### src/rtl/lane_rt_pkg.sv
// lane_rt_pkg
// Shared types and constants for the lane read-training sequencer.
//   lane_rt_state_e : sequencer / sampler state encoding
//   tap_result_e    : per-tap pass/fail encoding
//   MOVE_GAP        : minimum spacing, in cycles, between DELAY_LINE_MOVE pulses
//   SMP_CNT_W       : width of the settle/sample down-counter
package lane_rt_pkg;

  typedef enum logic [3:0] {
    S_IDLE   = 4'd0,
    S_LOAD   = 4'd1,
    S_CLEAR  = 4'd2,
    S_SETTLE = 4'd3,
    S_SAMPLE = 4'd4,
    S_EVAL   = 4'd5,
    S_STEP   = 4'd6,
    S_CENTER = 4'd7,
    S_FIN    = 4'd8,
    S_FAIL   = 4'd9
  } lane_rt_state_e;

  typedef enum logic {
    TAP_PASS = 1'b0,
    TAP_FAIL = 1'b1
  } tap_result_e;

  localparam int MOVE_GAP  = 2;
  localparam int SMP_CNT_W = 8;

endpackage

### src/rtl/lane_rt_eye_sampler.sv
// lane_rt_eye_sampler
// Runs one tap observation: clears the IOD eye-monitor flags, waits for the
// flags to settle, then ORs EARLY|LATE (and delay-line saturation) over the
// sample window.
// Ports:
//   clk_sys, rst_b : clock, synchronous active-low reset
//   start_i        : launch one observation (CLEAR follows on the next cycle)
//   early_i/late_i : IOD eye-monitor flags
//   oor_i          : IOD delay-line out-of-range
//   clear_o        : registered one-cycle EYE_MONITOR_CLEAR_FLAGS pulse
//   done_o         : high in the last SAMPLE cycle
//   result_o       : tap pass/fail, valid with done_o (includes that cycle)
//   oor_o          : out-of-range seen in the window, valid with done_o
module lane_rt_eye_sampler
  import lane_rt_pkg::*;
#(
  parameter int SETTLE_CYC = 4,
  parameter int SAMPLE_CYC = 16
) (
  input  logic        clk_sys,
  input  logic        rst_b,
  input  logic        start_i,
  input  logic        early_i,
  input  logic        late_i,
  input  logic        oor_i,
  output logic        clear_o,
  output logic        done_o,
  output tap_result_e result_o,
  output logic        oor_o
);

  localparam logic [SMP_CNT_W-1:0] SETTLE_LAST = SMP_CNT_W'(SETTLE_CYC - 1);
  localparam logic [SMP_CNT_W-1:0] SAMPLE_LAST = SMP_CNT_W'(SAMPLE_CYC - 1);

  lane_rt_state_e       phase_q, phase_d;
  logic [SMP_CNT_W-1:0] cnt_q, cnt_d;
  logic                 clear_q, clear_d;
  logic                 fail_q, fail_d;
  logic                 oor_q, oor_d;

  always_comb begin
    phase_d = phase_q;
    cnt_d   = cnt_q;
    clear_d = 1'b0;
    fail_d  = fail_q;
    oor_d   = oor_q;
    case (phase_q)
      S_CLEAR: begin
        phase_d = S_SETTLE;
        cnt_d   = SETTLE_LAST;
      end
      S_SETTLE: begin
        if (cnt_q == '0) begin
          phase_d = S_SAMPLE;
          cnt_d   = SAMPLE_LAST;
        end else begin
          cnt_d = cnt_q - 1'b1;
        end
      end
      S_SAMPLE: begin
        fail_d = fail_q | early_i | late_i;
        oor_d  = oor_q | oor_i;
        if (cnt_q == '0) phase_d = S_IDLE;
        else             cnt_d   = cnt_q - 1'b1;
      end
      default: begin
        if (start_i) begin
          phase_d = S_CLEAR;
          clear_d = 1'b1;
          fail_d  = 1'b0;
          oor_d   = 1'b0;
        end
      end
    endcase
  end

  always_ff @(posedge clk_sys) begin
    if (!rst_b) begin
      phase_q <= S_IDLE;
      cnt_q   <= '0;
      clear_q <= 1'b0;
      fail_q  <= 1'b0;
      oor_q   <= 1'b0;
    end else begin
      phase_q <= phase_d;
      cnt_q   <= cnt_d;
      clear_q <= clear_d;
      fail_q  <= fail_d;
      oor_q   <= oor_d;
    end
  end

  // Result folds in the final sample cycle so EVAL can follow immediately.
  assign clear_o  = clear_q;
  assign done_o   = (phase_q == S_SAMPLE) && (cnt_q == '0);
  assign result_o = (fail_q | early_i | late_i) ? TAP_FAIL : TAP_PASS;
  assign oor_o    = oor_q | oor_i;

endmodule

### src/rtl/lane_read_training_ctrl.sv
// lane_read_training_ctrl
// Per-lane DDR4 read-training sequencer: sweeps the IOD input delay line,
// finds the first passing window of at least MIN_EYE taps and parks the
// delay line at its centre.
// Build option: LANE_RT_RETRY_EN -- a failed sweep is retried once before ERR.
// Ports:
//   FAB_CLK, RESET_N            : clock, synchronous active-low reset
//   START                       : one-cycle training request (ignored while BUSY)
//   EYE_MONITOR_EARLY/LATE      : IOD eye-monitor flags
//   DELAY_LINE_OUT_OF_RANGE     : IOD delay-line saturation
//   DELAY_LINE_MOVE/DIRECTION   : tap move pulse, 1 = increment
//   DELAY_LINE_LOAD             : reload delay line to tap 0
//   EYE_MONITOR_CLEAR_FLAGS     : flag clear pulse
//   BUSY, DONE, ERR             : status (DONE/ERR sticky until next START)
//   TAP_CENTER, EYE_WIDTH       : training result
//
// state    | meaning
// S_IDLE   | waiting for START
// S_LOAD   | delay line reloaded to tap 0, counters zeroed
// S_SAMPLE | eye sampler running its CLEAR / SETTLE / SAMPLE phases
// S_EVAL   | fold tap result into the eye search
// S_STEP   | move delay line up one tap
// S_CENTER | walk delay line down to the eye centre
// S_FIN    | success, result latched
// S_FAIL   | no valid eye found
module lane_read_training_ctrl
  import lane_rt_pkg::*;
#(
  parameter int TAP_MAX    = 127,
  parameter int DLY_W      = 8,
  parameter int SETTLE_CYC = 4,
  parameter int SAMPLE_CYC = 16,
  parameter int MIN_EYE    = 8
) (
  input  logic             FAB_CLK,
  input  logic             RESET_N,
  input  logic             START,
  input  logic             EYE_MONITOR_EARLY,
  input  logic             EYE_MONITOR_LATE,
  input  logic             DELAY_LINE_OUT_OF_RANGE,
  output logic             DELAY_LINE_MOVE,
  output logic             DELAY_LINE_DIRECTION,
  output logic             DELAY_LINE_LOAD,
  output logic             EYE_MONITOR_CLEAR_FLAGS,
  output logic             BUSY,
  output logic             DONE,
  output logic             ERR,
  output logic [DLY_W-1:0] TAP_CENTER,
  output logic [DLY_W-1:0] EYE_WIDTH
);

`ifdef LANE_RT_RETRY_EN
  localparam bit RETRY_EN = 1'b1;
`else
  localparam bit RETRY_EN = 1'b0;
`endif

  localparam logic [DLY_W-1:0] TAP_LAST = DLY_W'(TAP_MAX);
  localparam logic [DLY_W-1:0] MIN_W    = DLY_W'(MIN_EYE);
  localparam logic [1:0]       GAP_LOAD = 2'(MOVE_GAP - 1);

  lane_rt_state_e   state_q, state_d;
  logic [DLY_W-1:0] tap_q, tap_d;
  logic [DLY_W-1:0] left_q, left_d;
  logic [DLY_W-1:0] width_q, width_d;
  tap_result_e      tap_res_q, tap_res_d;
  logic             tap_oor_q, tap_oor_d;
  logic [1:0]       gap_q, gap_d;
  logic             retry_q, retry_d;
  logic             move_q, move_d;
  logic             dir_q, dir_d;
  logic             load_q, load_d;
  logic             busy_q, busy_d;
  logic             done_q, done_d;
  logic             err_q, err_d;
  logic [DLY_W-1:0] tap_center_q, tap_center_d;
  logic [DLY_W-1:0] eye_width_q, eye_width_d;

  logic             smp_start;
  logic             smp_done;
  tap_result_e      smp_result;
  logic             smp_oor;

  logic [DLY_W-1:0] ev_left, ev_width, center_tgt;
  logic             ev_found, ev_end, ev_eye_ok;

  lane_rt_eye_sampler #(
    .SETTLE_CYC (SETTLE_CYC),
    .SAMPLE_CYC (SAMPLE_CYC)
  ) u_sampler (
    .clk_sys  (FAB_CLK),
    .rst_b    (RESET_N),
    .start_i  (smp_start),
    .early_i  (EYE_MONITOR_EARLY),
    .late_i   (EYE_MONITOR_LATE),
    .oor_i    (DELAY_LINE_OUT_OF_RANGE),
    .clear_o  (EYE_MONITOR_CLEAR_FLAGS),
    .done_o   (smp_done),
    .result_o (smp_result),
    .oor_o    (smp_oor)
  );

  // Width cannot exceed TAP_MAX+1, so left + width/2 stays within DLY_W.
  assign center_tgt = left_q + (width_q >> 1);

  // Eye search update for the tap just sampled. A failing tap that closes a
  // wide-enough window ends the search with the window unchanged.
  always_comb begin
    ev_left  = left_q;
    ev_width = width_q;
    ev_found = 1'b0;
    if (tap_res_q == TAP_PASS) begin
      if (width_q == '0) ev_left = tap_q;
      ev_width = width_q + 1'b1;
    end else if (width_q >= MIN_W) begin
      ev_found = 1'b1;
    end else begin
      ev_width = '0;
    end
    ev_end    = (tap_q == TAP_LAST) || tap_oor_q;
    ev_eye_ok = ev_found || (ev_end && (ev_width >= MIN_W));
  end

  always_comb begin
    state_d      = state_q;
    tap_d        = tap_q;
    left_d       = left_q;
    width_d      = width_q;
    tap_res_d    = tap_res_q;
    tap_oor_d    = tap_oor_q;
    gap_d        = gap_q;
    retry_d      = retry_q;
    done_d       = done_q;
    err_d        = err_q;
    tap_center_d = tap_center_q;
    eye_width_d  = eye_width_q;
    move_d       = 1'b0;
    dir_d        = 1'b0;
    smp_start    = 1'b0;
    case (state_q)
      S_LOAD: begin
        tap_d     = '0;
        left_d    = '0;
        width_d   = '0;
        smp_start = 1'b1;
        state_d   = S_SAMPLE;
      end
      S_SAMPLE: begin
        if (smp_done) begin
          tap_res_d = smp_result;
          tap_oor_d = smp_oor;
          state_d   = S_EVAL;
        end
      end
      S_EVAL: begin
        left_d  = ev_left;
        width_d = ev_width;
        if (ev_eye_ok) begin
          gap_d   = '0;
          state_d = S_CENTER;
        end else if (ev_end) begin
          if (RETRY_EN && !retry_q) begin
            retry_d = 1'b1;
            state_d = S_LOAD;
          end else begin
            err_d        = 1'b1;
            tap_center_d = '0;
            eye_width_d  = '0;
            state_d      = S_FAIL;
          end
        end else begin
          state_d = S_STEP;
        end
      end
      S_STEP: begin
        tap_d     = tap_q + 1'b1;
        smp_start = 1'b1;
        state_d   = S_SAMPLE;
      end
      S_CENTER: begin
        // gap_q enforces the MOVE spacing between downward pulses.
        if (gap_q != '0) begin
          gap_d = gap_q - 1'b1;
        end else if (tap_q > center_tgt) begin
          move_d = 1'b1;
          tap_d  = tap_q - 1'b1;
          gap_d  = GAP_LOAD;
        end else begin
          done_d       = 1'b1;
          tap_center_d = tap_q;
          eye_width_d  = width_q;
          state_d      = S_FIN;
        end
      end
      S_IDLE, S_FIN, S_FAIL: begin
        if (START) begin
          done_d  = 1'b0;
          err_d   = 1'b0;
          retry_d = 1'b0;
          state_d = S_LOAD;
        end else begin
          state_d = S_IDLE;
        end
      end
      default: state_d = S_IDLE;
    endcase
    if (state_d == S_STEP) begin
      move_d = 1'b1;
      dir_d  = 1'b1;
    end
  end

  // Pulse and status outputs are derived from the state being entered so
  // they line up with that state's cycle.
  assign load_d = (state_d == S_LOAD);
  assign busy_d = !(state_d inside {S_IDLE, S_FIN, S_FAIL});

  always_ff @(posedge FAB_CLK) begin
    if (!RESET_N) begin
      state_q      <= S_IDLE;
      tap_q        <= '0;
      left_q       <= '0;
      width_q      <= '0;
      tap_res_q    <= TAP_PASS;
      tap_oor_q    <= 1'b0;
      gap_q        <= '0;
      retry_q      <= 1'b0;
      move_q       <= 1'b0;
      dir_q        <= 1'b0;
      load_q       <= 1'b0;
      busy_q       <= 1'b0;
      done_q       <= 1'b0;
      err_q        <= 1'b0;
      tap_center_q <= '0;
      eye_width_q  <= '0;
    end else begin
      state_q      <= state_d;
      tap_q        <= tap_d;
      left_q       <= left_d;
      width_q      <= width_d;
      tap_res_q    <= tap_res_d;
      tap_oor_q    <= tap_oor_d;
      gap_q        <= gap_d;
      retry_q      <= retry_d;
      move_q       <= move_d;
      dir_q        <= dir_d;
      load_q       <= load_d;
      busy_q       <= busy_d;
      done_q       <= done_d;
      err_q        <= err_d;
      tap_center_q <= tap_center_d;
      eye_width_q  <= eye_width_d;
    end
  end

  assign DELAY_LINE_MOVE      = move_q;
  assign DELAY_LINE_DIRECTION = dir_q;
  assign DELAY_LINE_LOAD      = load_q;
  assign BUSY                 = busy_q;
  assign DONE                 = done_q;
  assign ERR                  = err_q;
  assign TAP_CENTER           = tap_center_q;
  assign EYE_WIDTH            = eye_width_q;

endmodule
### config.mk
export PLATFORM = asap7
export DESIGN_NAME = lane_read_training_ctrl
export DESIGN_NICKNAME = d
export VERILOG_FILES = /design/src/rtl/lane_rt_pkg.sv /design/src/rtl/lane_rt_eye_sampler.sv /design/src/rtl/lane_read_training_ctrl.sv
export SDC_FILE = /design/constraint.sdc
export NUM_CORES = 1
export LEC_CHECK = 0
export ABC_AREA = 1
export ABC_CLOCK_PERIOD_IN_PS = 650
export BUFFER_PORTS_ARGS = -buffer_cell BUFx4_ASAP7_75t_R
export CAP_MARGIN = 20
export CORE_ASPECT_RATIO = 0.9
export CORE_MARGIN = 1
export CORE_UTILIZATION = 40
export CORNER = TC
export DETAILED_ROUTE_END_ITERATION = 12
export GPL_ROUTABILITY_DRIVEN = 0
export SLEW_MARGIN = 5
export SYNTH_ARGS = -nofsm -noshare
export SYNTH_HDL_FRONTEND = slang
export SYNTH_SLANG_ARGS = --single-unit
### constraint.sdc
# times in ps, capacitances in fF
create_clock -name FAB_CLK -period 650 [get_ports FAB_CLK]
set_clock_uncertainty 5 [all_clocks]
set_input_delay 32.5 -clock FAB_CLK [delete_from_list [all_inputs] [get_ports FAB_CLK]]
set_output_delay 32.5 -clock FAB_CLK [all_outputs]
set_load 0.5 [all_outputs]
* Word level (Yosys, flattened, before mapping)
Index checks and enable logic that the tools add are counted.
Storage, ports and cells: register bits 69, latch bits 0, bits in writable memories 0, memory bits (read-only) 0, input port bits 6, output and inout port bits 23, memories kept 0
Operators by class: $add $sub $neg 6, $mul 0, divide/modulo/power cells 0, magnitude comparators 3, equality and inequality tests 28, shift operators 0, muxes and demuxes 55, bitwise gates (word level) 5, reductions and logical operators 33
Operators with widths (count):
- 8-bit two-way mux | 14
- 8-bit one-hot mux with 2 select lines | 4
- 8-bit one-hot mux with 3 select lines | 2
- 4-bit two-way mux | 8
- 4-bit by 3-bit == test with 1-bit output (second input constant) | 6
- 2-bit != test (second input constant) | 10
- 4-bit one-hot mux with 5 select lines | 1
- 1-bit two-way mux | 17
- 8-bit by 1-bit adder with 8-bit output (second input constant) | 2
- 4-bit == test (second input constant) | 4
- 8-bit by 4-bit >= comparator with 1-bit output (second input constant) | 2
- 8-bit zero test | 2
- 8-bit by 1-bit subtractor with 8-bit output (second input constant) | 2
- 4-bit one-hot mux with 3 select lines | 1
- 3-bit AND reduction | 4
- 2-bit nonzero test | 6
- 3-bit nonzero test | 3
- 8-bit by 7-bit adder with 8-bit output | 1
- 4-bit by 1-bit == test with 1-bit output (second input constant) | 2
- 4-bit by 2-bit == test with 1-bit output (second input constant) | 2
- 8-bit by 7-bit == test with 1-bit output (second input constant) | 1
- 8-bit greater-than comparator | 1
- 4-bit zero test | 2
- 1-bit one-hot mux with 2 select lines | 4
- 17 further kinds | 29

* Depth between registers and ports, before layout
Gate-level depths: netlist (run 1).
word-level depth 11, depth in mapped cells 18, gate-level depth less buffers 18

* Cells and area by module
From an unflattened synthesis (run 1), not the netlist that was laid out.
Unflattened totals: cells, all modules 615, area, all modules 73.148 µm²
By module, submodules not included:
- lane_read_training_ctrl | instances 1, cells each 501, area each 59.661 µm², seq. area each 15.746 µm²
- lane_rt_eye_sampler | instances 1, cells each 114, area each 13.486 µm², seq. area each 4.082 µm²

* Least setup slack after synthesis (run 1)
No wires, ideal clock.
path kind reg-to-reg, start point register state_q[3], end point register tap_q[7], arrival 494.6 ps, required time 624.5 ps, path slack 129.9 ps, stages on the path, launching flop included 19, buffers on the path 0, cell sequence DFFHQNx1 > INVx1 > NOR2x1 > NAND2x1 > NOR2x1 > INVx1 > FAx1 > INVx1 > FAx1 > INVx1 > AO21x1 > MAJx2 > FAx1 > INVx1 > FAx1 > OAI21x1 > AO21x1 > AND2x2 > NOR2x1
On the way: longest elaborated chain between the ends 3, elaborated cells between the ends (all ways) 8, those cells by class eq/ne (5); mux (1); reduce/logical (2)
RTL lines:
- start: declaration | RTL line lane_read_training_ctrl.sv:62 | lane_rt_state_e state_q, state_d;
- start signal: assignment | RTL line lane_read_training_ctrl.sv:237 | state_q <= state_d;
- 4-bit by 3-bit == test with 1-bit output / 4-bit by 1-bit == test with 1-bit output (equally long branches) | RTL line lane_read_training_ctrl.sv:140 | case (state_q)
- 2-bit != test (no source line) / 3-bit nonzero test (equally long branches)
- 3-bit AND reduction (no source line)
- end signal: assignment | RTL line lane_read_training_ctrl.sv:238 | tap_q <= tap_d;
- end: declaration | RTL line lane_read_training_ctrl.sv:63 | logic [DLY_W-1:0] tap_q, tap_d;
Parallel ways exist; a longest one is shown, timed or not. A chain may end at the register's enable or synchronous reset.

* Worst setup path after layout (run 1)
start point register width_q[2], end point register eye_width_q[7] (netlist: EYE_WIDTH[7])
On the way: longest elaborated chain between the ends 8, elaborated cells between the ends (all ways) 14, those cells by class add/sub (2); order compare (3); eq/ne (2); mux (4); reduce/logical (3)
RTL lines:
- start: declaration | RTL line lane_read_training_ctrl.sv:65 | logic [DLY_W-1:0] width_q, width_d;
- start signal: assignment | RTL line lane_read_training_ctrl.sv:240 | width_q <= width_d;
- 8-bit by 4-bit >= comparator with 1-bit output | RTL line lane_read_training_ctrl.sv:115 | end else if (width_q >= MIN_W) begin
- 8-bit two-way mux | RTL line lane_read_training_ctrl.sv:115
- 8-bit two-way mux | RTL line lane_read_training_ctrl.sv:112 | if (tap_res_q == TAP_PASS) begin
- 8-bit by 4-bit >= comparator with 1-bit output | RTL line lane_read_training_ctrl.sv:121 | ev_eye_ok = ev_found || (ev_end && (ev_width >= MIN_W));
- 1-bit logical AND | RTL line lane_read_training_ctrl.sv:121
- 1-bit logical OR | RTL line lane_read_training_ctrl.sv:121
- 2-bit != test (no source line)
- 5-bit AND reduction (no source line) (*)
- end signal: assignment | RTL line lane_read_training_ctrl.sv:252 | eye_width_q <= eye_width_d;
- end: declaration | RTL line lane_read_training_ctrl.sv:77 | logic [DLY_W-1:0] eye_width_q, eye_width_d;
Every way passes the cells marked *; elsewhere a longest branch is shown, timed or not.

==> results of run 1 <==
==> sequential cells by signal, summed over array words and instances (netlist names), 2 cells and up <==
name / count
EYE_WIDTH: 8
state_q: 4
left_q: 8
u_sampler.cnt_q: 8
tap_q: 8
gap_q: 2
width_q: 8
u_sampler.phase_q: 3
TAP_CENTER: 8
==> per-stage QoR <==
step,utilization [%],instances,cell area [µm²],hold WS [ps]
floorplan,-,608,70.6,46.3
global placement,42.9,707,74.3,48.5
detailed placement,43.0,708,74.4,48.9
CTS,44.3,724,76.6,0.174
global route,44.3,725,76.6,14.4
finish,44.3,725,76.6,19.5
==> cells in the final DEF (no fill, tap or decap), drive strengths merged <==
cell type	instances
OA211	5
OR3	7
AO22	3
NAND3	22
OAI22	2
AND3	25
FA	5
AOI221	1
XOR2	15
OA21	15
INV	102
AND2	37
AOI21	50
OR5	1
DFFHQN	68
XNOR2	4
AO21	31
OR2	3
AND4	3
NOR3	4
AOI211	1
BUF	50
NOR2	72
MAJ	3
NAND2	64
AND5	2
OR4	2
OAI21	36
==> worst paths after layout <==
| kind | start | to | slack, ps |
|---|---|---|---|
| hold reg to reg | DONE | DONE | 50 |
| setup / recovery | width_q[2] | EYE_WIDTH[7] | 140 |
| hold / removal | DELAY_LINE_OUT_OF_RANGE | u_sampler.oor_q | 19 |
| setup reg to reg | width_q[2] | EYE_WIDTH[7] | 140 |
==> critical path, stage by stage (launching register included) <==
cell and delay, ps:
DFFHQNx1 84, INVx1 39, FAx1 62, INVx1 37
NAND3x2 35, NAND3x1 21, NAND3x1 23, OAI21x1 21
OAI21x1 17, AOI21x1 22, AOI21x1 57, BUFx6f 39
NAND2x1 13, AOI21x1 13
==> routing by layer <==
metal	wire length, µm	vias to the layer above	track usage [%]
M1	-	1964	-
M2	562	2575	16.8
M3	673	167	14.8
M4	79	26	2.37
M5	20	0	1.17
M6	0	0	0
M7	0	-	0
==> final cells by class <==
type / count / area [µm²]
Clock buffer: 15 / 2.07
Clock inverter: 1 / 0.0729
Fill cell: 875 / 96.4
Inverter: 101 / 4.43
Multi-Input combinational cell: 413 / 44.0
Sequential cell: 68 / 19.8
Tap cell: 92 / 2.68
Timing Repair Buffer: 35 / 3.51
==> kinds of logic after synthesis <==
group	Yosys count
adders and majority gates	8
buffers and inverters	127
xor gates and xnor gates	19
DFF	68
AOI/OAI and AO/OA	144
and+or+nand+nor	242
==> power by group through the flow <==
stage	clock network, µW	registers, µW	logic, µW
2_1_floorplan	0	154	119
3_3_place_gp	0	156	128
3_5_place_dp	0	156	129
4_1_cts	108	151	130
5_1_grt	112	152	136
6_report	106	151	129
==> summary.md, run 1 <==
| Metric | Value |
|---|---|
| I/O Pins | 29 |
| Global route overflow | 0 |
| Pwr Density | roughly 5000 nW/µm² |
| CTS buffer count | 9 |
| Sequential area share after synthesis | around 28% |
| XOR/XNOR Fraction of Synth Area | between 4 and 5% |
| Mapped Nets | 619 |
| Worst setup SP type | register |
| Share of layout cells above drive strength 1 | 21.8% |
| Pre-CTS setup slack | 138 ps |
| Simple-gate area share of the yosys netlist | approximately 33% |
| DR pass1 iterations | 2 |
| Min cycle time layout | 510 ps |
| Reg2Reg Depth | 13 |
| Final worst slack | 140 ps |
| H-tree levels | 3 |
| Synth Instances | 608 |
| Gr usage total | under 10% |
| Setup TNS | 0 ps |
| Ys async rst share | 0% |
| DP HPWL | around 1000 µm |
| Clock transition at path regs | 24 ps |
| Cell taking the most area after synthesis | DFFHQNx1 |
| Yosys top cell area share | 28.1% |
| Most common cell in the netlist | INVx1 |
| # diodes | 0 |
| Switch Pwr | approximately 130 µW |
| Post-Syn Area | 70.6 µm² |
| Final ANT Viol Nets | 0 |
| Routed wire length | 1340 µm |
| Syn avg cell area | 0.116 µm² |
| Final Max Tran Viols | 0 |
| First-pass GRT wire length | 2200 µm |
| Die W | 16.0 µm |
| Die height | 14.6 µm |
| CTS sink cnt | between 60 and 70 |
| Num rows | 46 |
| CTS tree | done |
| Clock share of power | 27.5% |
| Clock latency on the worst-skew pair | 64 ps |
| Final setup fails | 0 |
| Fmax | approximately 2000 MHz |
| Hold crit path type | primary input to register |
| # DRC | 0 |
| Max FO, Critical Path | 9 |
| Status | complete, no violations |
| Setup Buffers After CTS | 0 |
| Die Area | 234 µm² |
| Tcrit/Tclk final | 78.4% |
| DR iter-0 viols | 105 |
| Slew HR | 57.9% |
| Vias | 4732 |
| Post_cts resized | 0 |
| Initial Util | a little over 40% |
| Flop pwr share | 39.0% |
| WS Path Type | register to register |
| Area share of fa/ha/maj cells after synthesis | 2.00% |
| Port Buf Inserts | 28 |
| Worst hold path depth | 3 |
| Drt wl/cell | 1.84 µm |
| Area Growth Syn to Fin | 8.53% |
| Total power draw | approximately 390 µW |
| Net Sw Frac | 34.8% |
| CTS root buffer | BUFx4 |
| Post-synthesis compound-gate area fraction | 22.5% |
| Yosys warnings | 1 |
| CP required | 694 ps |
| CTS Hold Buffers Added | 0 |
| Worst slew pin tran | 135 ps |
| Leak | approximately 0.073 µW |
| Dominant synthesized flop cell | DFFHQNx1 |
| RSZ-0062 raised after global routing | no |
| Largest net degree at the start of global routing | 43 |
| Synth top cells by count | 100 x INVx1, 68 x DFFHQNx1, 68 x NOR2x1, 64 x NAND2x1, 50 x AOI21x1 |
| Worst vdd rail ir drop | 1.64 mV |
| Max_cap viols | 0 |
| NumNets Final | 639 |
| Largest family of logic cells by synthesized area | simple AND/OR/NAND/NOR gates |
| Synth unique cells | 35 |
| Core region area | 173 µm² |
| Clock Tree Buf Depth | 2 |
| Vias in the first global route | 4625 |
| Vias per Instance | 6.53 |
| FF+latch count, synth | 68 |
| Int Pwr | ~250 µW |
| Comb power frac | between 30% and 40% |
| Crit path capture type | register |
| WP data arrival | 554 ps |
| Synth area leaders | DFFHQNx1 28%, NOR2x1 8.4%, AOI21x1 8.3%, NAND2x1 7.9%, INVx1 6.2% |
| Final-report hold violation count | 0 |
(Power assumes the default switching activity.)
==> run 2: changes to the inputs <==
Settings changed: ABC_AREA 1 to 0, ABC_CLOCK_PERIOD_IN_PS 650 to 510.
Clock period 650 ps to 510 ps, I/O delays scaled along.
==> run 2 against run 1 <==
Net effect: area after synthesis is 13% lower; global-route usage is 0.16 points higher; critical endpoint is now tap_q[7]; fmax is 5.1% higher.
==> summary.md, run 2 <==
| Metric | Value |
|---|---|
| Status | complete, no violations |
| # diodes | 0 (unchanged) |
| Hold crit path type | primary input to register |
| M4 wire len | 86 µm (+8.9%) |
| Pwr Density | 6410 nW/µm² (+27%) |
| Clock Tree Buf Depth | 2 (unchanged) |
| I/O Pins | 29 (unchanged) |
| Drt wl/cell | 2.05 µm (+11%) |
| Share of layout cells above drive strength 1 | 36.3% (+14 points) |
| Min cycle time layout | 485 ps (-24.6 ps) |
| Die height | 13.7 µm (-5.9%) |
| Final Core Density | 44.4% (+0.093 points) |
| Final-report hold violation count | 0 (unchanged) |
| Core region area | 151 µm² (-13%) |
| Crit path from | state_q[3] |
| Most frequent CP cell | INVx1 |
| Vias in the first global route | 4024 (-13%) |
| Num rows | 43 (-6.5%) |
| Fillers | 778 (-11%) |
| Worst slew pin tran | 138 ps (+3.45 ps) |
| Cell taking the most area after synthesis | DFFHQNx1 |
| Final ANT Viol Nets | 0 (unchanged) |
| Most common cell in the netlist | INVx1 |
| FF+latch count, synth | 68 (unchanged) |
| Post-route insts no fill | 599 (-17%) |
| Area Growth Syn to Fin | 9.47% |
| Fmax | 2060 MHz (+5.1%) |
| Synth top cells by count | 74 x INVx1, 68 x DFFHQNx1, 35 x AND3x1, 28 x AND2x2, 28 x OA21x2 |
| FF-to-FF Start | state_q[3] |
| Global route overflow | 0 (unchanged) |
| CP required | 560 ps (-133 ps) |
| Post-Syn Area | 61.3 µm² (-13%) |
| Max_cap viols | 0 (unchanged) |
| Worst vdd rail ir drop | 1.99 mV (+22%) |
| Slew HR | 56.9% (-1.1 points) |
| Yosys warnings | 1 (unchanged) |
| Final Max Tran Viols | 0 (unchanged) |
| H-tree levels | 3 (unchanged) |
| Syn avg cell area | 0.125 µm² (+7.6%) |
| CTS root buffer | BUFx4 |
| Synth Instances | 490 (-19%) |
| DR iter-0 viols | 101 (-3.8%) |
| Most common cell after layout, fill and taps aside | INVx1 |
| RSZ-0062 raised after global routing | no |
| Clock transition at path regs | 25 ps (about the same) |
| CP max stage cell | DFFHQNx1 |
| Vias per Instance | 7.36 (+13%) |
| CTS tree | done |
| Mapped Nets | 501 (-19%) |
| Final setup fails | 0 (unchanged) |
| CTS sink cnt | 68 (unchanged) |
| Port Buf Inserts | 28 (unchanged) |
| CP top delay family | buffers and inverters |
| Commonest non-fill, non-tap cells in the layout | 73 x INVx1, 68 x DFFHQNx1, 37 x BUFx4 |
| Worst Path Buf+Inv | 6 (+3) |
| First-pass GRT wire length | 1980 µm (-10%) |
| Largest net degree at the start of global routing | 71 (+65%) |
| Slowest stage delay, CP | 57 ps (-27 ps) |
| CP Cell Sequence | INVx1, OR3x1, NOR2x2, INVx3, FAx1, INVx1, FAx1, INVx1, OA21x2, OA21x2, FAx1, INVx1, FAx1, XNOR2x2, INVx1, AO32x1, AO22x1 |
| Worst setup SP type | register |
| Crit path capture type | register |
| Synth area leaders | DFFHQNx1 32%, INVx1 5.3%, AND3x1 5.0%, OA21x2 4.7%, AND2x2 4.0% |
| Dpl cells | 582 (-18%) |
| Synth unique cells | 46 (+31%) |
| Clock latency on the worst-skew pair | 65 ps (about the same) |
| Die Area | 207 µm² (-12%) |
| CTS buffer count | 9 (unchanged) |
| WP data arrival | 536 ps (-18 ps) |
| Leak | 0.0689 µW (-5.5%) |
| Yosys top cell area share | 32.4% (+4.3 points) |
| Setup TNS | 0 ps (unchanged) |
| # DRC | 0 (unchanged) |
| Post_cts resized | 0 (unchanged) |
| Dominant synthesized flop cell | DFFHQNx1 |
| Sequential area share after synthesis | 32.4% (+4.3 points) |
| Max FO, Critical Path | 8 (-1) |
| WS Path Type | register to register |
| Routed wire length | 1230 µm (-8.2%) |
| Gr usage total | 7.43% (+0.16 points) |
| HP Start | EYE_MONITOR_EARLY |
| Die W | 15.0 µm (-6.0%) |
| Wire length on M2 | 557 µm (-0.89%) |
| DP HPWL | 875 µm (-16%) |
| R2R Setup Slk | 25 ps (-115 ps) |
| Tcrit/Tclk final | 95.1% (+17 points) |
| M3 wire len | 555 µm (-18%) |
| Initial Util | 40.5% (-0.27 points) |
| Vias | 4407 (-6.9%) |
| DR pass1 iterations | 4 (+2) |
| NumNets Final | 519 (-19%) |
| Ys async rst share | 0% (unchanged) |
-- run 2: cell types whose count changed after synthesis, moves of 11 or more --
cell     change
AND4x1      +11
NAND3x1     -20
OA21x2      +13
NAND2x1     -53
AOI21x1     -40
OA211x2     +14
INVx1       -26
NOR2x1      -41
OAI21x1     -32
-- run 2: timing repair --
action / 4_1_cts / 5_1_grt
hold endpoints to repair: 1 / 0
setup buffers: 0 / 0
hold buffers: 1 / 0
-- run 2: where the power goes --
part / internal (µW) / leakage [µW] / total (µW) / switching, µW
registers: 175 / 0.0149 / 184 / 9.70
clock network: 88.0 / 0.00332 / 149 / 61.5
logic: 47.6 / 0.0506 / 95.9 / 48.2
-- run 2: final cells by class --
type | instances | area, µm² | share of cell area [%]
Multi-Input combinational cell | 316 | 35.3 | 52.6
Sequential cell | 68 | 19.8 | 29.6
Timing Repair Buffer | 38 | 3.72 | 5.54
Inverter | 75 | 3.32 | 4.96
Tap cell | 86 | 2.51 | 3.74
Clock buffer | 14 | 2.23 | 3.33
Clock inverter | 2 | 0.190 | 0.283
-- run 2: worst paths after layout --
| kind | end | depth (start not counted) |
|---|---|---|
| worst max-delay path | tap_q[7] | 17 |
| worst min-delay path | u_sampler.fail_q | 3 |
| worst max register to register | tap_q[7] | 17 |
| worst min register to register | TAP_CENTER[6] | 2 |
-- run 2: cell families (layout without fill, tap and decap cells) --
family	count (synthesis)	in the layout	share of synthesized area, %
simple gates	150	150	22.9
compound gates	142	142	28.1
buf+inv	106	129	10.2
flops	68	68	32.4
xor+xnor	15	15	3.97
fa+ha+maj	9	9	2.52
-- run 2: per-layer routing --
metal | global-route usage (%) | vias to the layer above | share of wire [%]
M2 | 19.0 | 2404 | 45
M5 | 2.46 | 0 | 2.2
M1 | - | 1742 | -
M7 | 0 | - | 0
M3 | 13.3 | 235 | 45
M6 | 0 | 0 | 0
M4 | 1.72 | 26 | 7.0
-- run 2: stage by stage --
stage	area (µm²)	setup WS, ps	power, µW	hold WS (ps)
global placement	64.6	31.1	286	62.3
CTS	67.1	25.3	432	5.50
global route	67.1	4.78	443	3.03
floorplan	61.4	3.22	277	45.2
finish	67.1	24.9	430	7.99
detailed placement	64.6	22.6	287	62.3
-- run 2: worst register-to-register path, stage delays in order, from the launching register on --
cell and delay, ps:
DFFHQNx1 57, INVx1 14, OR3x1 39, NOR2x2 17, INVx3 19, FAx1 33, INVx1 23, FAx1 26
INVx1 23, OA21x2 28, OA21x2 26, FAx1 22, INVx1 19, FAx1 27, XNOR2x2 43, INVx1 8
AO32x1 23, AO22x1 24
==> run 3: changes to the inputs <==
==> constraint.sdc (replaced) <==
# times in ps, capacitances in fF
create_clock -name FAB_CLK -period 510 [get_ports FAB_CLK]
set_clock_uncertainty 5 [all_clocks]
set_input_delay 102 -clock FAB_CLK [delete_from_list [all_inputs] [get_ports FAB_CLK]]
set_output_delay 102 -clock FAB_CLK [all_outputs]
set_load 0.5 [all_outputs]
==> run 3 against run 2 <==
Net effect: combinational power is 1% higher; setup slack better by 1.1 ps; sequential cell count stayed put; final cell count is 0.50% lower; first-iteration DRC count is 5.9% lower.
==> summary.md, run 3 (synthesis results as in run 2) <==
| Metric | Value |
|---|---|
| Commonest non-fill, non-tap cells in the layout | 73 x INVx1, 68 x DFFHQNx1, 37 x BUFx4 |
| Num rows | 43 (unchanged) |
| Tcrit/Tclk final | 94.9% (-0.22 points) |
| Crit path capture type | register |
| Drt wl/cell | 2.04 µm (-0.23%) |
| R2R Setup Slk | 26 ps (about the same) |
| CTS tree | done |
| HP Start | TAP_CENTER[3] |
| CP required | 560 ps (about the same) |
| Status | complete, no violations |
| Wire length on M2 | 562 µm (+0.90%) |
| RSZ-0062 raised after global routing | no |
| Final worst slack | 26.0 ps (+1.11 ps) |
| FF-to-FF Start | state_q[3] |
| # DRC | 0 (unchanged) |
| First-pass GRT wire length | 1960 µm (-1.0%) |
| Largest net degree at the start of global routing | 71 (unchanged) |
| Die Area | 207 µm² (unchanged) |
| Initial Util | 40.5% (unchanged) |
| DR iter-0 viols | 95 (-5.9%) |
| Most frequent CP cell | INVx1 |
| CP max stage cell | DFFHQNx1 |
| M3 wire len | 547 µm (-1.4%) |
| I/O Pins | 29 (unchanged) |
| Fmax | 2070 MHz (+0.23%) |
| Final setup fails | 0 (unchanged) |
| Setup TNS | 0 ps (unchanged) |
| Port Buf Inserts | 28 (unchanged) |
| CTS root buffer | BUFx4 |
| Hold path endpoint | TAP_CENTER[3] |
| Post_cts resized | 0 (unchanged) |
| Setup Buffers After CTS | 0 (unchanged) |
| Routed wire length | 1220 µm (-0.73%) |
| Die W | 15.0 µm (unchanged) |
| Max FO, Critical Path | 8 (unchanged) |
| Reg2Reg Depth | 17 (unchanged) |
| Slew HR | 53.7% (-3.2 points) |
| Most common cell after layout, fill and taps aside | INVx1 |
| NumNets Final | 519 (unchanged) |
| Global route overflow | 0 (unchanged) |
| Final hold slack | 62.6 ps (+54.6 ps) |
| M4 wire len | 83 µm (-3.5%) |
| Share of layout cells above drive strength 1 | 35.9% (-0.37 points) |
| RR Endpoint | tap_q[7] |
| Final Max Tran Viols | 0 (unchanged) |
| WS Path Type | register to register |
| CP top delay family | buffers and inverters |
| CTS sink cnt | 68 (unchanged) |
| CTS Hold Buffers Added | 0 (-1) |
| Hold crit path type | register to register |
| Area Growth Syn to Fin | 8.02% |
| CP Cell Sequence | INVx1, OR3x1, NOR2x2, INVx3, FAx1, INVx1, FAx1, INVx1, OA21x2, OA21x2, FAx1, INVx1, FAx1, XNOR2x2, INVx1, AO32x1, AO22x1 |
| Pwr Density | 5870 nW/µm² (-8.5%) |
| Clock Tree Buf Depth | 2 (unchanged) |
| Worst slew pin tran | 148 ps (+10.1 ps) |
| H-tree levels | 3 (unchanged) |
| Max_cap viols | 0 (unchanged) |
| # diodes | 0 (unchanged) |
| Final ANT Viol Nets | 0 (unchanged) |
| Gr usage total | 7.36% (-0.073 points) |
| Vias | 4366 (-0.93%) |
| Core region area | 151 µm² (unchanged) |
| Min cycle time layout | 484 ps (-1.11 ps) |
| Worst setup SP type | register |
| Die height | 13.7 µm (unchanged) |
| Clock latency on the worst-skew pair | 64 ps (about the same) |
| Total power draw | 388 µW (-9.7%) |
| DR pass1 iterations | 4 (unchanged) |
| DP HPWL | 877 µm (+0.23%) |
| Slowest stage delay, CP | 57 ps (about the same) |
| WP data arrival | 534 ps (about the same) |
| Clock transition at path regs | 24 ps (about the same) |
| Pre-CTS setup slack | 22.3 ps (-0.299 ps) |
| Vias per Instance | 7.33 (-0.43%) |
| Leak | 0.0675 µW (-2.0%) |
| Worst vdd rail ir drop | 1.49 mV (-25%) |
| CTS buffer count | 9 (unchanged) |
| Worst hold path depth | 2 (-1) |
| Final-report hold violation count | 0 (unchanged) |
| Vias in the first global route | 3978 (-1.1%) |
| Worst Path Buf+Inv | 6 (unchanged) |
run 3: cell count changes in the layout (fill, tap and decap cells not counted):
cell,change
BUFx2,-1
BUFx10,+1
BUFx4f,-1
INVx6,-1
BUFx3,+1
BUFx24,-2
run 3: per-layer routing:
metal | up-vias | part of all wire [%] | track usage, %
M4 | 22 | 6.8 | 2.03
M5 | 0 | 2.1 | 2.12
M6 | 0 | 0 | 0
M1 | 1738 | - | -
M2 | 2417 | 46 | 18.9
M3 | 189 | 45 | 13.1
M7 | - | 0 | 0
run 3: worst register-to-register path: cells and delay by family, from the launching register on:
kind / cells / stage delay (ps)
AOI/OAI and AO/OA: 4 / 102
xor gates and xnor gates: 1 / 43
adders and majority gates: 4 / 105
buffers and inverters: 6 / 106
DFF: 1 / 57
and+or+nand+nor: 2 / 56
run 3: worst max path at each step:
| stage | endpoint | cells after the start | slack (ps) | from |
|---|---|---|---|---|
| 5_1_grt | tap_q[7] | 17 | 5 | state_q[3] |
| 3_5_place_dp | tap_q[7] | 17 | 22 | state_q[3] |
| 6_report | tap_q[7] | 17 | 26 | state_q[3] |
| 2_1_floorplan | tap_q[7] | 17 | 3 | state_q[3] |
| 3_3_place_gp | tap_q[7] | 17 | 31 | state_q[3] |
| 4_1_cts | tap_q[7] | 17 | 25 | state_q[3] |
run 3: through the flow:
stage,util (%),instance area (µm²),cells
after floorplan,-,61.4,490
after global placement,42.8,64.7,583
after detailed placement,42.8,64.7,583
after CTS,43.8,66.2,596
after global routing,43.8,66.2,596
final,43.8,66.2,596
run 3: area by class of cell:
type / instances / area [µm²]
timing repair buffer: 38 / 3.73
clock buffer: 12 / 1.44
fill: 780 / 84.9
tap: 86 / 2.51
multi-input combinational: 316 / 35.3
clock inverter: 1 / 0.0729
sequential: 68 / 19.8
inverter: 75 / 3.32
run 3: where the power goes:
group / internal (µW) / total, µW / switching [µW]
sequential: 175 / 185 / 9.57
combinational: 47.7 / 97.0 / 49.3
clock: 52.4 / 107 / 54.3
total: 275 / 388 / 113
